Note: the PDK is modified. The flow below ran on ASAP7 with modified .lib files, in which the cells' delays, pin capacitances and power were randomly rescaled. The results are therefore not those of the original ASAP7. The other PDK files (.lef, .gds, wire RC) are unchanged.

===== src/rtl/rx_skp_write_ctrl_if.sv =====
// Bus between the elastic-buffer front end and the SKP write controller.
// Handshake: rx_data is meaningful only in a cycle where elstc_buff_en=1; there
// is no back-pressure, and write_en qualifies that same cycle's symbol for the
// elastic buffer. rmv_done/rmv_abort are one-cycle registered pulses.
interface rx_skp_write_ctrl_if #(
  parameter int BUFFER_WIDTH = 13,
  parameter int TOT_W        = 16
);
  logic [BUFFER_WIDTH-1:0] rx_data;
  logic                    elstc_buff_en;
  logic                    SKP_remv_rqst;
  logic                    write_en;
  logic                    rmv_done;
  logic                    rmv_abort;
  logic [5:0]              deleted_count;
  logic [TOT_W-1:0]        total_deleted;
  logic [1:0]              dbg_state;

  modport master (
    output rx_data, elstc_buff_en, SKP_remv_rqst,
    input  write_en, rmv_done, rmv_abort, deleted_count, total_deleted, dbg_state
  );

  modport slave (
    input  rx_data, elstc_buff_en, SKP_remv_rqst,
    output write_en, rmv_done, rmv_abort, deleted_count, total_deleted, dbg_state
  );
endinterface


===== src/rtl/rx_skp_write_ctrl.sv =====
// SKP removal write controller: drops whole groups of GRAN SKP symbols from an
// SKP ordered set while the fill monitor requests it, up to MAX_GROUPS groups
// per ordered set. Dropped symbols simply get write_en=0.
module rx_skp_write_ctrl #(
  parameter int                BUFFER_WIDTH = 13,
  parameter int                SYM_W        = 9,
  parameter logic [SYM_W-1:0]  SKP_SYM      = 9'h199,
  parameter int                GRAN         = 4,
  parameter int                MAX_GROUPS   = 2,
  parameter int                TOT_W        = 16
) (
  input logic                  rx_clk,
  input logic                  rx_rst,
  rx_skp_write_ctrl_if.slave   bus
);
  localparam int IDX_W = BUFFER_WIDTH - SYM_W;

  typedef enum logic [1:0] {
    IDLE = 2'd0,
    DEL  = 2'd1,
    GAP  = 2'd2
  } state_t;

  state_t           state, state_n;
  logic [3:0]       sym_cnt, sym_cnt_n, cnt_inc;
  logic [2:0]       groups, groups_n;
  logic [IDX_W-1:0] idx;
  logic             is_skp, is_end;
  logic             drop, done_n, abort_n, to_idle;
  logic [31:0]      gap_idx;
  logic             done_q, abort_q;
  logic [5:0]       del_cnt;
  logic [TOT_W-1:0] tot_cnt;

  assign idx     = bus.rx_data[BUFFER_WIDTH-1:SYM_W];
  assign is_skp  = (bus.rx_data[SYM_W-1:0] == SKP_SYM);
  assign is_end  = (idx == {IDX_W{1'b1}});
  // A further group may only start exactly where the previous ones ended.
  assign gap_idx = 32'(groups) * 32'(GRAN);

  // Next-state decode: decide drop/keep for the current symbol and group bookkeeping.
  always_comb begin
    state_n   = state;
    sym_cnt_n = sym_cnt;
    groups_n  = groups;
    cnt_inc   = 4'd0;
    drop      = 1'b0;
    done_n    = 1'b0;
    abort_n   = 1'b0;
    to_idle   = 1'b0;
    if (bus.elstc_buff_en) begin
      case (state)
        IDLE: begin
          if (bus.SKP_remv_rqst && is_skp && idx == '0) begin
            drop    = 1'b1;
            cnt_inc = 4'd1;
          end
        end
        DEL: begin
          // The request is deliberately ignored here: a started group runs to completion.
          if (is_skp && !is_end) begin
            drop    = 1'b1;
            cnt_inc = sym_cnt + 4'd1;
          end else begin
            abort_n = 1'b1;
            to_idle = 1'b1;
          end
        end
        GAP: begin
          if (bus.SKP_remv_rqst && is_skp && !is_end &&
              groups < 3'(MAX_GROUPS) && 32'(idx) == gap_idx) begin
            drop    = 1'b1;
            cnt_inc = 4'd1;
          end else if (!is_skp || is_end) begin
            to_idle = 1'b1;
          end
        end
        default: to_idle = 1'b1;
      endcase
      if (drop) begin
        if (cnt_inc == 4'(GRAN)) begin
          groups_n  = groups + 3'd1;
          sym_cnt_n = 4'd0;
          done_n    = 1'b1;
          state_n   = GAP;
        end else begin
          sym_cnt_n = cnt_inc;
          state_n   = DEL;
        end
      end
      if (to_idle) begin
        state_n   = IDLE;
        sym_cnt_n = 4'd0;
        groups_n  = 3'd0;
      end
    end
  end

  // State, counters and registered status pulses.
  always_ff @(posedge rx_clk) begin
    if (rx_rst) begin
      state   <= IDLE;
      sym_cnt <= 4'd0;
      groups  <= 3'd0;
      done_q  <= 1'b0;
      abort_q <= 1'b0;
      del_cnt <= 6'd0;
      tot_cnt <= '0;
    end else begin
      state   <= state_n;
      sym_cnt <= sym_cnt_n;
      groups  <= groups_n;
      done_q  <= done_n;
      abort_q <= abort_n;
      if (to_idle) begin
        del_cnt <= 6'd0;
      end else if (drop) begin
        del_cnt <= del_cnt + 6'd1;
      end
      if (drop && tot_cnt != {TOT_W{1'b1}}) begin
        tot_cnt <= tot_cnt + TOT_W'(1);
      end
    end
  end

  // While reset is held nothing is dropped, so the strobe follows the enable.
  assign bus.write_en      = bus.elstc_buff_en & (rx_rst | ~drop);
  assign bus.rmv_done      = done_q;
  assign bus.rmv_abort     = abort_q;
  assign bus.deleted_count = del_cnt;
  assign bus.total_deleted = tot_cnt;
  assign bus.dbg_state     = state;
endmodule

===== src/flat_wrapper.sv =====
// flat-port wrapper written by rule: the top's interface ports become plain ports
module rx_skp_write_ctrl_flat 
#(
  parameter int                BUFFER_WIDTH = 13,
  parameter int                SYM_W        = 9,
  parameter logic [SYM_W-1:0]  SKP_SYM      = 9'h199,
  parameter int                GRAN         = 4,
  parameter int                MAX_GROUPS   = 2,
  parameter int                TOT_W        = 16
)
  (rx_clk, rx_rst, bus_rx_data, bus_elstc_buff_en, bus_SKP_remv_rqst, bus_write_en, bus_rmv_done, bus_rmv_abort, bus_deleted_count, bus_total_deleted, bus_dbg_state);
  rx_skp_write_ctrl_if #(.BUFFER_WIDTH(BUFFER_WIDTH), .TOT_W(TOT_W)) bus_i ();
  input logic rx_clk;
  input logic rx_rst;
  input wire logic [$bits(bus_i.rx_data)-1:0] bus_rx_data;
  input wire logic [$bits(bus_i.elstc_buff_en)-1:0] bus_elstc_buff_en;
  input wire logic [$bits(bus_i.SKP_remv_rqst)-1:0] bus_SKP_remv_rqst;
  output wire logic [$bits(bus_i.write_en)-1:0] bus_write_en;
  output wire logic [$bits(bus_i.rmv_done)-1:0] bus_rmv_done;
  output wire logic [$bits(bus_i.rmv_abort)-1:0] bus_rmv_abort;
  output wire logic [$bits(bus_i.deleted_count)-1:0] bus_deleted_count;
  output wire logic [$bits(bus_i.total_deleted)-1:0] bus_total_deleted;
  output wire logic [$bits(bus_i.dbg_state)-1:0] bus_dbg_state;
  assign bus_i.rx_data = bus_rx_data;
  assign bus_i.elstc_buff_en = bus_elstc_buff_en;
  assign bus_i.SKP_remv_rqst = bus_SKP_remv_rqst;
  assign bus_write_en = bus_i.write_en;
  assign bus_rmv_done = bus_i.rmv_done;
  assign bus_rmv_abort = bus_i.rmv_abort;
  assign bus_deleted_count = bus_i.deleted_count;
  assign bus_total_deleted = bus_i.total_deleted;
  assign bus_dbg_state = bus_i.dbg_state;
  rx_skp_write_ctrl #(.BUFFER_WIDTH(BUFFER_WIDTH), .SYM_W(SYM_W), .SKP_SYM(SKP_SYM), .GRAN(GRAN), .MAX_GROUPS(MAX_GROUPS), .TOT_W(TOT_W)) u_core (.rx_clk(rx_clk), .rx_rst(rx_rst), .bus(bus_i));
endmodule

===== config.mk =====
export PLATFORM = asap7
export DESIGN_NAME = rx_skp_write_ctrl_flat
export DESIGN_NICKNAME = d
export VERILOG_FILES = /design/src/rtl/rx_skp_write_ctrl_if.sv /design/src/rtl/rx_skp_write_ctrl.sv /design/src/flat_wrapper.sv
export SDC_FILE = /design/constraint.sdc
export NUM_CORES = 1
export LEC_CHECK = 0
export BUFFER_PORTS_ARGS = -buffer_cell BUFx4_ASAP7_75t_R
export CORE_ASPECT_RATIO = 1.75
export CORE_MARGIN = 2
export CORE_UTILIZATION = 55
export CORNER = TC
export CTS_CLUSTER_SIZE = 25
export DETAILED_ROUTE_END_ITERATION = 8
export PLACE_DENSITY = 0.77
export SLEW_MARGIN = 10
export SYNTH_ARGS = -nofsm -noshare
export SYNTH_HDL_FRONTEND = slang
export SYNTH_SLANG_ARGS = --single-unit
export TC_NLDM_LIB_FILES = /design/modified/asap7sc7p5t_AO_RVT_TT_nldm_211120.lib /design/modified/asap7sc7p5t_INVBUF_RVT_TT_nldm_220122.lib /design/modified/asap7sc7p5t_OA_RVT_TT_nldm_211120.lib /design/modified/asap7sc7p5t_SIMPLE_RVT_TT_nldm_211120.lib /design/modified/asap7sc7p5t_SEQ_RVT_TT_nldm_220123.lib
export TNS_END_PERCENT = 1

===== constraint.sdc =====
# times in ps, capacitances in fF
create_clock -name rx_clk -period 530 [get_ports rx_clk]
set_input_delay 26.5 -clock rx_clk [delete_from_list [all_inputs] [get_ports rx_clk]]
set_output_delay 26.5 -clock rx_clk [all_outputs]
set_load 5 [all_outputs]

===== asap7_excerpts/config.mk =====
# Excerpt of asap7/config.mk
# The design's config.mk overrides what is set with ?=.
export DONT_USE_CELLS          = *x1p*_ASAP7* *xp*_ASAP7*
export DONT_USE_CELLS          += SDF* ICG*
export PLACE_DENSITY ?= 0.60
export MIN_ROUTING_LAYER       ?= M2
export MIN_CLK_ROUTING_LAYER   ?= M4
export MAX_ROUTING_LAYER       ?= M7

===== asap7_excerpts/tech.lef =====
# Excerpt of asap7/lef/asap7_tech_1x_201209.lef
LAYER M2
  TYPE ROUTING ;
  DIRECTION HORIZONTAL ;
  WIDTH 0.018 ;
  PITCH 0.045 0.036 ;
END M2
LAYER M3
  TYPE ROUTING ;
  DIRECTION VERTICAL ;
  PITCH 0.036 ;
  WIDTH 0.018 ;
END M3
LAYER M4
  TYPE ROUTING ;
  DIRECTION HORIZONTAL ;
  PITCH 0.048 ;
  WIDTH 0.024 ;
END M4
LAYER M5
  TYPE ROUTING ;
  DIRECTION VERTICAL ;
  PITCH 0.048 ;
  WIDTH 0.024 ;
END M5
LAYER M6
  TYPE ROUTING ;
  DIRECTION HORIZONTAL ;
  PITCH 0.064 ;
  WIDTH 0.032 ;
END M6
LAYER M7
  TYPE ROUTING ;
  DIRECTION VERTICAL ;
  PITCH 0.064 ;
  WIDTH 0.032 ;
  TYPE ROUTING ;
  DIRECTION VERTICAL ;
END M7
# Excerpt of asap7/lef/asap7sc7p5t_28_R_1x_220121a.lef
SITE asap7sc7p5t
  CLASS CORE ;
  SIZE 0.054 BY 0.270 ;
END asap7sc7p5t

===== asap7_excerpts/setRC.tcl =====
# Excerpt of asap7/setRC.tcl
# kohm/um and fF/um, for estimates until the routed wires are extracted.
set_layer_rc -layer M2 -resistance 4.62311E-02 -capacitance 1.84542E-01
set_layer_rc -layer M3 -resistance 3.63251E-02 -capacitance 1.53955E-01
set_layer_rc -layer M4 -resistance 2.03083E-02 -capacitance 1.89434E-01
set_layer_rc -layer M5 -resistance 1.93005E-02 -capacitance 1.71593E-01
set_layer_rc -layer M6 -resistance 1.18619E-02 -capacitance 1.76146E-01
set_layer_rc -layer M7 -resistance 1.25311E-02 -capacitance 1.47030E-01
set_wire_rc -signal -resistance 3.23151E-02 -capacitance 1.73323E-01
set_wire_rc -clock -resistance 5.13971E-02 -capacitance 1.44549E-01

===== asap7_excerpts/modified/cells.lib =====
/* modified .lib: these are not the original PDK's values */
/* An excerpt, not the whole library; the values are the modified ones that the flow read. Cells:
   for some kinds of gate, the type with the most total area after synthesis. Some cells of the
   worst setup path after synthesis are included. Some of that path's arcs have their delay table,
   with only the index points near the path's slews and loads. Where several tables fit an arc's
   edges, the slowest sets its delay; tables that set no delay on this path are left out. The other
   tables are samples, cut to their first index points. All files have the units and conditions of
   the first. Everything else is left out. */
/* /design/modified/asap7sc7p5t_AO_RVT_TT_nldm_211120.lib (modified) */
library (asap7sc7p5t_AO_RVT_TT_nldm_211120) {
  delay_model : table_lookup;
  capacitive_load_unit (1,ff);
  leakage_power_unit : "1pW";
  time_unit : "1ps";
  voltage_unit : "1V";
  nom_voltage : 0.7;
  lu_table_template (delay_template_7x7_x1) {
    variable_1 : input_net_transition;
    variable_2 : total_output_net_capacitance;
  }
  cell (AO21x1_ASAP7_75t_R) {
    area : 0.08748;
    leakage_power () {
      value : 44.8932;
    }
    pin (Y) {
      direction : output;
      function : "(A1 * A2) + (B)";
      max_capacitance : 46.08;
      timing () {
        related_pin : "A1";
        timing_sense : positive_unate;
        timing_type : combinational;
        cell_rise (delay_template_7x7_x1) {
          index_1 ("5, 10, 20");
          index_2 ("0.72, 1.44, 2.88");
          values ( \
            "11.2751, 13.4881, 17.5094", \
            "12.0243, 14.2362, 18.2538", \
            "13.4005, 15.6148, 19.6405" \
          );
        }
      }
    }
    pin (A1) {
      direction : input;
      capacitance : 0.628308;
    }
    pin (A2) {
      direction : input;
      capacitance : 0.644123;
    }
    pin (B) {
      direction : input;
      capacitance : 0.644933;
    }
  }
}
/* /design/modified/asap7sc7p5t_INVBUF_RVT_TT_nldm_220122.lib (modified) */
library (asap7sc7p5t_INVBUF_RVT_TT_nldm_211120) {
  lu_table_template (delay_template_7x7_x1) {
    variable_1 : input_net_transition;
    variable_2 : total_output_net_capacitance;
  }
  power_lut_template (power_template_7x7_x1) {
    variable_1 : input_transition_time;
    variable_2 : total_output_net_capacitance;
  }
  cell (BUFx2_ASAP7_75t_R) {
    area : 0.0729;
    leakage_power () {
      value : 92.7697;
    }
    pin (Y) {
      direction : output;
      function : "A";
      max_capacitance : 92.16;
    }
    pin (A) {
      direction : input;
      capacitance : 0.539622;
    }
  }
  cell (BUFx3_ASAP7_75t_R) {
    area : 0.08748;
    pin (Y) {
      direction : output;
      function : "A";
      max_capacitance : 92.16;
      timing () {
        related_pin : "A";
        timing_sense : positive_unate;
        timing_type : combinational;
        cell_fall (delay_template_7x7_x1) {
          index_1 ("10, 20, 40");
          index_2 ("5.76, 11.52, 23.04");
          values ( \
            "19.4589, 24.797, 34.9549", \
            "22.3782, 27.5809, 37.7294", \
            "27.5343, 32.8922, 42.9451" \
          );
        }
      }
    }
    pin (A) {
      direction : input;
      capacitance : 0.635886;
    }
  }
  cell (INVx1_ASAP7_75t_R) {
    area : 0.04374;
    leakage_power () {
      value : 25.0678;
    }
    pin (Y) {
      direction : output;
      function : "!A";
      max_capacitance : 46.08;
      timing () {
        related_pin : "A";
        timing_sense : negative_unate;
        timing_type : combinational;
        cell_rise (delay_template_7x7_x1) {
          index_1 ("5, 10, 20");
          index_2 ("0.72, 1.44");
          values ( \
            "8.01229, 11.4158", \
            "10.0913, 13.4744", \
            "13.4481, 17.7116" \
          );
        }
      }
      internal_power () {
        related_pin : "A";
        rise_power (power_template_7x7_x1) {
          index_1 ("5, 10");
          index_2 ("0.72, 1.44, 2.88");
          values ( \
            "0.14346, 0.147213, 0.149749", \
            "0.13716, 0.140701, 0.141785" \
          );
        }
      }
    }
    pin (A) {
      direction : input;
      capacitance : 0.607529;
    }
  }
}
/* /design/modified/asap7sc7p5t_OA_RVT_TT_nldm_211120.lib (modified) */
library (asap7sc7p5t_OA_RVT_TT_nldm_211120) {
  lu_table_template (delay_template_7x7_x1) {
    variable_1 : input_net_transition;
    variable_2 : total_output_net_capacitance;
  }
  power_lut_template (power_template_7x7_x1) {
    variable_1 : input_transition_time;
    variable_2 : total_output_net_capacitance;
  }
  cell (OA211x2_ASAP7_75t_R) {
    area : 0.11664;
    leakage_power () {
      value : 76.0541;
    }
    pin (Y) {
      direction : output;
      function : "(A1 * B * C) + (A2 * B * C)";
      max_capacitance : 92.16;
      timing () {
        related_pin : "B";
        timing_sense : positive_unate;
        timing_type : combinational;
        when : "(A1 * A2 * C)";
        cell_fall (delay_template_7x7_x1) {
          index_1 ("20, 40, 80");
          index_2 ("2.88, 5.76");
          values ( \
            "48.5749, 55.6518", \
            "56.8676, 64.0004", \
            "72.3115, 79.4145" \
          );
        }
      }
      internal_power () {
        related_pin : "C";
        when : "(!A1 * A2 * B)";
        rise_power (power_template_7x7_x1) {
          index_1 ("5, 10, 20");
          index_2 ("1.44, 2.88, 5.76");
          values ( \
            "0.178802, 0.184675, 0.192179", \
            "0.176929, 0.182935, 0.190954", \
            "0.175595, 0.18114, 0.188677" \
          );
        }
      }
    }
    pin (A1) {
      direction : input;
      capacitance : 0.697972;
    }
    pin (A2) {
      direction : input;
      capacitance : 0.739178;
    }
    pin (B) {
      direction : input;
      capacitance : 0.563151;
    }
    pin (C) {
      direction : input;
      capacitance : 0.578369;
    }
  }
}
/* /design/modified/asap7sc7p5t_SIMPLE_RVT_TT_nldm_211120.lib (modified) */
library (asap7sc7p5t_SIMPLE_RVT_TT_nldm_211120) {
  lu_table_template (delay_template_7x7_x1) {
    variable_1 : input_net_transition;
    variable_2 : total_output_net_capacitance;
  }
  cell (AND3x1_ASAP7_75t_R) {
    area : 0.08748;
    leakage_power () {
      value : 61.4636;
    }
    pin (Y) {
      direction : output;
      function : "(A * B * C)";
      max_capacitance : 46.08;
      timing () {
        related_pin : "A";
        timing_sense : positive_unate;
        timing_type : combinational;
        cell_rise (delay_template_7x7_x1) {
          index_1 ("5, 10, 20");
          index_2 ("0.72, 1.44, 2.88");
          values ( \
            "19.9319, 23.3739, 29.2603", \
            "21.1111, 24.5961, 30.4149", \
            "23.7192, 27.1041, 32.9802" \
          );
        }
      }
    }
    pin (A) {
      direction : input;
      capacitance : 0.560267;
    }
    pin (B) {
      direction : input;
      capacitance : 0.525364;
    }
    pin (C) {
      direction : input;
      capacitance : 0.524675;
    }
  }
  cell (MAJx2_ASAP7_75t_R) {
    area : 0.13122;
    leakage_power () {
      value : 117.985;
    }
    pin (Y) {
      direction : output;
      function : "(A * B) + (A * C) + (B * C)";
      max_capacitance : 92.16;
      timing () {
        related_pin : "A";
        timing_sense : positive_unate;
        timing_type : combinational;
        cell_rise (delay_template_7x7_x1) {
          index_1 ("5, 10");
          index_2 ("1.44, 2.88");
          values ( \
            "21.8065, 25.676", \
            "23.2909, 27.1527" \
          );
        }
      }
    }
    pin (A) {
      direction : input;
      capacitance : 0.573713;
    }
    pin (B) {
      direction : input;
      capacitance : 1.0826;
    }
    pin (C) {
      direction : input;
      capacitance : 0.92065;
    }
  }
  cell (NAND2x1_ASAP7_75t_R) {
    area : 0.08748;
    leakage_power () {
      value : 36.4942;
    }
    pin (Y) {
      direction : output;
      function : "(!A) + (!B)";
      max_capacitance : 46.08;
      timing () {
        related_pin : "A";
        timing_sense : negative_unate;
        timing_type : combinational;
        cell_rise (delay_template_7x7_x1) {
          index_1 ("20, 40, 80");
          index_2 ("0.72, 1.44");
          values ( \
            "12.7581, 15.1911", \
            "17.2785, 20.5094", \
            "23.6449, 28.2265" \
          );
        }
      }
    }
    pin (A) {
      direction : input;
      capacitance : 0.990183;
    }
    pin (B) {
      direction : input;
      capacitance : 0.990331;
    }
  }
  cell (NOR2x1_ASAP7_75t_R) {
    area : 0.08748;
    leakage_power () {
      value : 47.5964;
    }
    pin (Y) {
      direction : output;
      function : "(!A * !B)";
      max_capacitance : 46.08;
      timing () {
        related_pin : "A";
        timing_sense : negative_unate;
        timing_type : combinational;
        cell_rise (delay_template_7x7_x1) {
          index_1 ("5, 10");
          index_2 ("0.72, 1.44");
          values ( \
            "6.07748, 7.91469", \
            "7.06208, 8.91379" \
          );
        }
      }
    }
    pin (A) {
      direction : input;
      capacitance : 1.43194;
    }
    pin (B) {
      direction : input;
      capacitance : 1.45457;
    }
  }
  cell (OR3x1_ASAP7_75t_R) {
    area : 0.08748;
    leakage_power () {
      value : 51.369;
    }
    pin (Y) {
      direction : output;
      function : "(A) + (B) + (C)";
      max_capacitance : 46.08;
    }
    pin (A) {
      direction : input;
      capacitance : 0.727556;
    }
    pin (B) {
      direction : input;
      capacitance : 0.680266;
    }
    pin (C) {
      direction : input;
      capacitance : 0.680618;
    }
  }
  cell (OR5x1_ASAP7_75t_R) {
    area : 0.11664;
    pin (Y) {
      direction : output;
      function : "(A) + (B) + (C) + (D) + (E)";
      max_capacitance : 46.08;
      timing () {
        related_pin : "D";
        timing_sense : positive_unate;
        timing_type : combinational;
        cell_fall (delay_template_7x7_x1) {
          index_1 ("20, 40, 80");
          index_2 ("1.44, 2.88, 5.76");
          values ( \
            "61.2759, 69.7923, 83.6661", \
            "65.4441, 73.9353, 87.811", \
            "71.9681, 80.6563, 94.6868" \
          );
        }
      }
    }
    pin (A) {
      direction : input;
      capacitance : 0.635493;
    }
    pin (B) {
      direction : input;
      capacitance : 0.57769;
    }
    pin (C) {
      direction : input;
      capacitance : 0.575647;
    }
    pin (D) {
      direction : input;
      capacitance : 0.576422;
    }
    pin (E) {
      direction : input;
      capacitance : 0.622311;
    }
  }
  cell (XNOR2x2_ASAP7_75t_R) {
    area : 0.16038;
    leakage_power () {
      value : 127.73;
    }
    pin (Y) {
      direction : output;
      function : "(A * B) + (!A * !B)";
      max_capacitance : 92.16;
      timing () {
        related_pin : "A";
        timing_sense : positive_unate;
        timing_type : combinational;
        when : "B";
        cell_rise (delay_template_7x7_x1) {
          index_1 ("5, 10, 20");
          index_2 ("1.44, 2.88");
          values ( \
            "16.9815, 19.8474", \
            "17.8769, 20.7424", \
            "19.6202, 22.4762" \
          );
        }
      }
    }
    pin (A) {
      direction : input;
      capacitance : 1.25472;
    }
    pin (B) {
      direction : input;
      capacitance : 1.21305;
    }
  }
}
/* /design/modified/asap7sc7p5t_SEQ_RVT_TT_nldm_220123.lib (modified) */
library (asap7sc7p5t_SEQ_RVT_TT_nldm_220123) {
  lu_table_template (delay_template_7x7) {
    variable_1 : input_net_transition;
    variable_2 : total_output_net_capacitance;
  }
  power_lut_template (passive_power_template_7x1) {
    variable_1 : input_transition_time;
  }
  cell (DFFHQNx1_ASAP7_75t_R) {
    area : 0.2916;
    leakage_power () {
      value : 85.0027;
    }
    pin (QN) {
      direction : output;
      function : "IQN";
      max_capacitance : 46.08;
      timing () {
        related_pin : "CLK";
        timing_sense : non_unate;
        timing_type : rising_edge;
        cell_fall (delay_template_7x7) {
          index_1 ("5, 10");
          index_2 ("2.88, 5.76, 11.52");
          values ( \
            "57.766, 69.9438, 90.1627", \
            "59.4694, 71.6476, 91.8616" \
          );
        }
      }
    }
    pin (CLK) {
      direction : input;
      capacitance : 0.465241;
      internal_power () {
        when : "(!D * !QN)";
        fall_power (passive_power_template_7x1) {
          index_1 ("5, 10");
          values ( \
            "0.436116, 0.433508" \
          );
        }
      }
    }
    pin (D) {
      direction : input;
      capacitance : 0.547646;
    }
    ff (IQN,IQNN) {
      clocked_on : "CLK";
      next_state : "!D";
    }
  }
}

The following results are with the modified .lib, not the original.
* After elaboration in Yosys (flattened, before gate mapping)
Cells that the tools add are included.
Operators by class: bitwise operators 6, equal/unequal tests 7, add/sub/neg operators 4, $lt $le $gt $ge 1, mux-type cells 27, reduce and logical (&&, ||, !) cells 19
Operators with widths (count):
- 4-bit two-way mux | 5
- 16-bit by 1-bit adder with 16-bit output (second input constant) | 1
- 16-bit != test (second input constant) | 1
- 1-bit two-way mux | 13
- 4-bit one-hot mux with 3 select lines | 1
- 9-bit == test (second input constant) | 1
- 3-bit two-way mux | 3
- 1-bit logical AND | 7
- 6-bit by 1-bit adder with 6-bit output (second input constant) | 1
- 2-bit two-way mux | 3
- 1-bit one-hot mux with 3 select lines | 2
- 3-bit OR reduction | 2
- 4-bit by 5-bit == test with 1-bit output | 1
- 4-bit by 1-bit adder with 4-bit output (second input constant) | 1
- 4-bit by 3-bit == test with 1-bit output (second input constant) | 1
- 4-bit == test (second input constant) | 1
- 4-bit logical NOT | 1
- 1-bit inverter | 4
- 2-bit nonzero test | 2
- 3-bit by 1-bit adder with 3-bit output (second input constant) | 1
- 3-bit by 2-bit < comparator with 1-bit output (second input constant) | 1
- 3-bit AND reduction | 1
- 2-bit by 1-bit == test with 1-bit output (second input constant) | 1
- 2-bit == test (second input constant) | 1
- other kinds (7) | 8
Word-level totals: word-level logic and storage cells 71, bits in registers 33, output and inout bits 27, input port bits 17

* Longest topological paths before layout
depth after elaboration 12, mapped depth 10, mapped depth without buffers 6

* Worst setup path after synthesis
No wires, ideal clock.
path kind register -> register, from register u_core.tot_cnt[3], in the netlist u_core.bus.total_deleted[3], to register u_core.tot_cnt[12], in the netlist u_core.bus.total_deleted[12], buffers on the path 1, library setup time 20.1 ps, arrival time 370.1 ps, required time 509.9 ps, slack 139.8 ps, clock period less this slack 390.2 ps, cell stages (with the launch flop) 8, cell sequence DFFHQNx1 OR5x1 OR5x1 BUFx3 OR4x1 OA211x2 NAND2x1 OA211x2
Between the ends: longest elaborated chain between the ends 2, elaborated cells on any way between the ends 3, classes of those cells add/sub (1); eq/ne (1); reduce/logical (1)
Ends and longest elaborated chain:
- from (decl) | RTL line rx_skp_write_ctrl.sv:33 | logic [TOT_W-1:0] tot_cnt;
- from (signal assigned) | RTL line rx_skp_write_ctrl.sv:121 | tot_cnt <= tot_cnt + TOT_W'(1);
- branches (longest 2 deep; another with 16-bit by 1-bit adder with 16-bit output)
Parallel ways; which one is timed is not known. A chain may end at the register's enable or synchronous reset.

* Worst setup path after layout
from register u_core.tot_cnt[0], in the netlist u_core.bus.total_deleted[0], to register u_core.tot_cnt[13], in the netlist u_core.bus.total_deleted[13]
The elaborated chain is that of the path after synthesis.

* Cells and area after synthesis, for the excerpt's cell types
Instances and area:
- DFFHQNx1 | count 33, area 9.623 um2
- INVx1 | count 38, area 1.662 um2
- OA211x2 | count 12, area 1.400 um2
- OR3x1 | count 15, area 1.312 um2
- NOR2x1 | count 11, area 0.962 um2
- XNOR2x2 | count 6, area 0.962 um2
- OR5x1 | count 8, area 0.933 um2
- AND3x1 | count 9, area 0.787 um2
- BUFx2 | count 9, area 0.656 um2
- AO21x1 | count 7, area 0.612 um2
- NAND2x1 | count 6, area 0.525 um2
- MAJx2 | count 2, area 0.262 um2
- BUFx3 | count 1, area 0.087 um2
- other types (18) | count 65, area 7.757 um2
- all cells | count 222, area 27.542 um2

* Worst setup path after synthesis, arc by arc
No wires, ideal clock.
Launch: path kind register -> register, clock arrival at the launching flip-flop 0.0 ps
Arc by arc:
- DFFHQNx1 | arc CLK -> QN, edges rise -> fall, input slew 0.0 ps, fanout 4, output load 3.60 fF, cell delay 59.1 ps
- OR5x1 | arc D -> Y, edges fall -> fall, input slew 38.7 ps, fanout 5, output load 4.21 fF, cell delay 80.1 ps
- OR5x1 | arc E -> Y, edges fall -> fall, input slew 47.1 ps, fanout 1, output load 0.64 fF, cell delay 60.8 ps
- BUFx3 | arc A -> Y, edges fall -> fall, input slew 18.4 ps, fanout 7, output load 6.37 fF, cell delay 22.5 ps
- OR4x1 | arc B -> Y, edges fall -> fall, input slew 15.1 ps, fanout 2, output load 2.34 fF, cell delay 52.3 ps
- OA211x2 | arc B -> Y, edges fall -> fall, input slew 29.6 ps, fanout 4, output load 3.27 fF, cell delay 53.5 ps
- NAND2x1 | arc A -> Y, edges fall -> rise, input slew 24.0 ps, fanout 1, output load 0.56 fF, cell delay 13.1 ps
- OA211x2 | arc B -> Y, edges rise -> rise, input slew 12.6 ps, fanout 1, output load 0.55 fF, cell delay 28.8 ps
End of the path: arrival time 370.1 ps, required time 509.9 ps, slack 139.8 ps

The following results are with the modified .lib, not the original.
==> impl_metrics.yaml <==
timing:
  hold_viol: 0
  tightest_slew_ps: 246
  timing.fmax_mhz: 2190
  timing.slew.headroom_pct: 23.1
  finalClockSkew_ps: 4.86
  finalSetupTns_ps: 0
  finalSetupViolations: 0
  report.final.slew_viol_count: 0
  grt_setup_unrepaired: "no"
  period_share_pct: 86.0
  fin_ws_ps: 74.0
  period_needed_ps: 456
  whs_ps: 12.2
worst_hold_path:
  hold_depth: 2
  hold_end: "u_core.bus.rmv_abort"
  hp-start: "bus_elstc_buff_en"
  hold_class: "in2reg"
yosys:
  yosysWarnings: 1
  syn-cell-area_um2: 27.5
  synth_commonest_cells: "INVx1, DFFHQNx1, OR3x1, OA211x2, OAI21x1"
  synth_cells: 222
  synth_cell_types: 31
  synth_most_common_cell: "INVx1"
  avgSynthCellArea_um2: 0.124
  synthFlopType: "DFFHQNx1"
  yosys.area.top_type: "DFFHQNx1"
  synth_seq_area_share_pct: 34.9
  async_reset_ff_share_pct: 0
  ys_seq_elements: 33
  synth_nets: 239
  synthDominantCellAreaShare_pct: 34.9
  netlist_top_cells_area: "DFFHQNx1, INVx1, OA211x2, OAI21x1, OR3x1"
route:
  drc: 0
  vias: 2066
  firstDrtPassIters: 2
  antenna_left: 0
  drt_wl_total_um: 567
  wl_m4_um: 40
  dr.first_iter.drc_count: 57
  drt-m2-wl_um: 198
  wl_m3_um: 309
  wire_per_inst_um: 1.72
  vias_per_cell: 6.26
layout:
  fin_nets: 278
  multi_input_area_um2: 15.1
  antenna_cells: 0
  seq_area_um2: 9.62
  syn_to_final_growth_pct: 21.9
  fillers: 285
  drive_above_1_share_pct: 36.3
  post-route-util_pct: 69.1
setup_path:
  end_kind: "flip-flop"
  crit_path_start_kind: "flip-flop"
  path_class: "reg2reg"
  path_delay_family: "simple AND/OR/NAND/NOR gates"
  reg2reg_from: "u_core.bus.total_deleted[0]"
  r2r-end: "u_core.bus.total_deleted[13]"
  reg2reg_depth: 7
  crit_path_cell_trace: "OR5x1 > OR5x1 > BUFx3 > OR4x1 > OAI21x1 > OR4x1 > AND3x1"
  worstPathMaxFanout: 21
  crit_required_ps: 560
  arrival_ps: 486
  rrSetupSlack_ps: 74
  cp.buffers_inverters: 1
  slowest_stage: "OR5x1"
  max_stage_delay_ps: 79
clock_tree:
  cts_buffers: 5
  clk_latency_ps: 41
  post_cts.repair.setup_buffers: 0
  root_buffer: "BUFx2"
  htreeDepth: 2
  cts_tree: "built"
  ctsLongestPathBuffers: 2
  clock-sinks: 33
  clk_pin_slew_ps: 25
placed_design:
  port_buffers: 43
  dp_slack_ps: 70.7
  dp_hpwl_um: 457
  place.gp.congestion: 0.530
pwr:
  leakagePower_uw: 0.0171
  vdd_ir_drop_max_mv: 2.56
  p_per_area_mw_per_mm2: 3370
global_routing:
  grt_pass1_wl_um: 940
  overflow: 0
  grt_pass1_vias: 2018
  grtUsageTotal_pct: 5.60
  grt_max_degree: 25
run:
  drv_cap: 0
floorplan:
  coreArea_um2: 48.6
  die_h_um: 13.4
  pin_count: 44
  fp-row-count: 34
  fp.dieArea_um2: 125
  die_w_um: 9.35
  start_util_pct: 56.7
status:
  status: "completed"
## what timing repair did
item | 4_1_cts | 5_1_grt
hold buffers | 0 | 1
endpoints found under the hold margin | 0 | 2
resized for setup | 0 | 0
## worst max-delay path by stage
stage	end	startpoint	slack, ps	cells after the start
floorplan	u_core.bus.total_deleted[12]	u_core.bus.total_deleted[3]	140	7
global placement	u_core.bus.total_deleted[13]	u_core.bus.total_deleted[0]	76	7
detailed placement	u_core.bus.total_deleted[13]	u_core.bus.total_deleted[0]	71	7
CTS	u_core.bus.total_deleted[13]	u_core.bus.total_deleted[0]	71	7
global route	u_core.bus.total_deleted[13]	u_core.bus.total_deleted[0]	59	7
finish	u_core.bus.total_deleted[13]	u_core.bus.total_deleted[0]	74	7
## registers in the layout, indices dropped and copies added (netlist names)
name                      cells
u_core.bus.deleted_count      6
u_core.bus.rmv_done           1
u_core.groups                 3
u_core.bus.dbg_state          2
u_core.sym_cnt                4
u_core.bus.rmv_abort          1
u_core.bus.total_deleted     16
## stage by stage
stage	total power, uW	std cells	cell area, um2
CTS	113	329	33.5
finish	113	330	33.6
floorplan	64.1	222	27.5
global placement	68.6	321	32.8
global route	116	330	33.6
detailed placement	68.6	321	32.8
## per-layer routing
layer | vias up | GRT usage, % | share of wire, %
M1 | 847 | - | -
M2 | 1113 | 10.1 | 35
M5 | 0 | 1.89 | 3.4
M7 | - | 0 | 0
M3 | 86 | 12.6 | 54
M6 | 0 | 0 | 0
M4 | 20 | 2.33 | 7.1
## cell families (layout without fill, tap and decap cells)
| kind of cell | count (synthesis) | after routing | synth area share [%] |
|---|---|---|---|
| AO/OA/AOI/OAI | 50 | 50 | 21.8 |
| adder cells (fa/ha/maj) | 2 | 2 | 0.953 |
| flip-flops | 33 | 33 | 34.9 |
| buffers and inverters | 51 | 91 | 10.3 |
| AND/OR/NAND/NOR | 80 | 80 | 28.5 |
| XOR/XNOR | 6 | 6 | 3.49 |
## placed cells by master, fill, tap and decap left out, types with 3 or more instances in the layout
master    instances
NAND2x1           6
NOR3x1            3
XNOR2x2           6
OA21x2            6
AOI211x1          3
AO21x1            7
OA211x2          12
INVx1            38
OAI21x1          12
OR4x1             7
NOR2x1           11
AND3x1            9
OR3x1            15
DFFHQNx1         33
BUFx2             7
OR5x1             8
AOI21x1           5
AND4x1            3
AND2x2            5
BUFx4            43
OR2x2             8
## cell type report
class,instances,share of cell area [%]
Clock buffer,7,1.82
Sequential cell,33,28.7
Clock inverter,1,0.217
Inverter,38,4.95
Multi-Input combinational cell,138,44.9
Timing Repair Buffer,45,13.5
Tap cell,68,5.91
## report_power, final
group	internal (uW)	total, uW	switching [uW]
clock	22.1	46.7	24.6
combinational	5.06	9.80	4.73
sequential	56.2	56.6	0.427
total	83.3	113	29.8
## worst register-to-register path: cells and delay by family (launching register included)
kind            cells  stage delay [ps]
simple gates        5              281
flops               1               76
compound gates      1               66
buf+inv             1               23
Power figures use the tool's default switching activity.
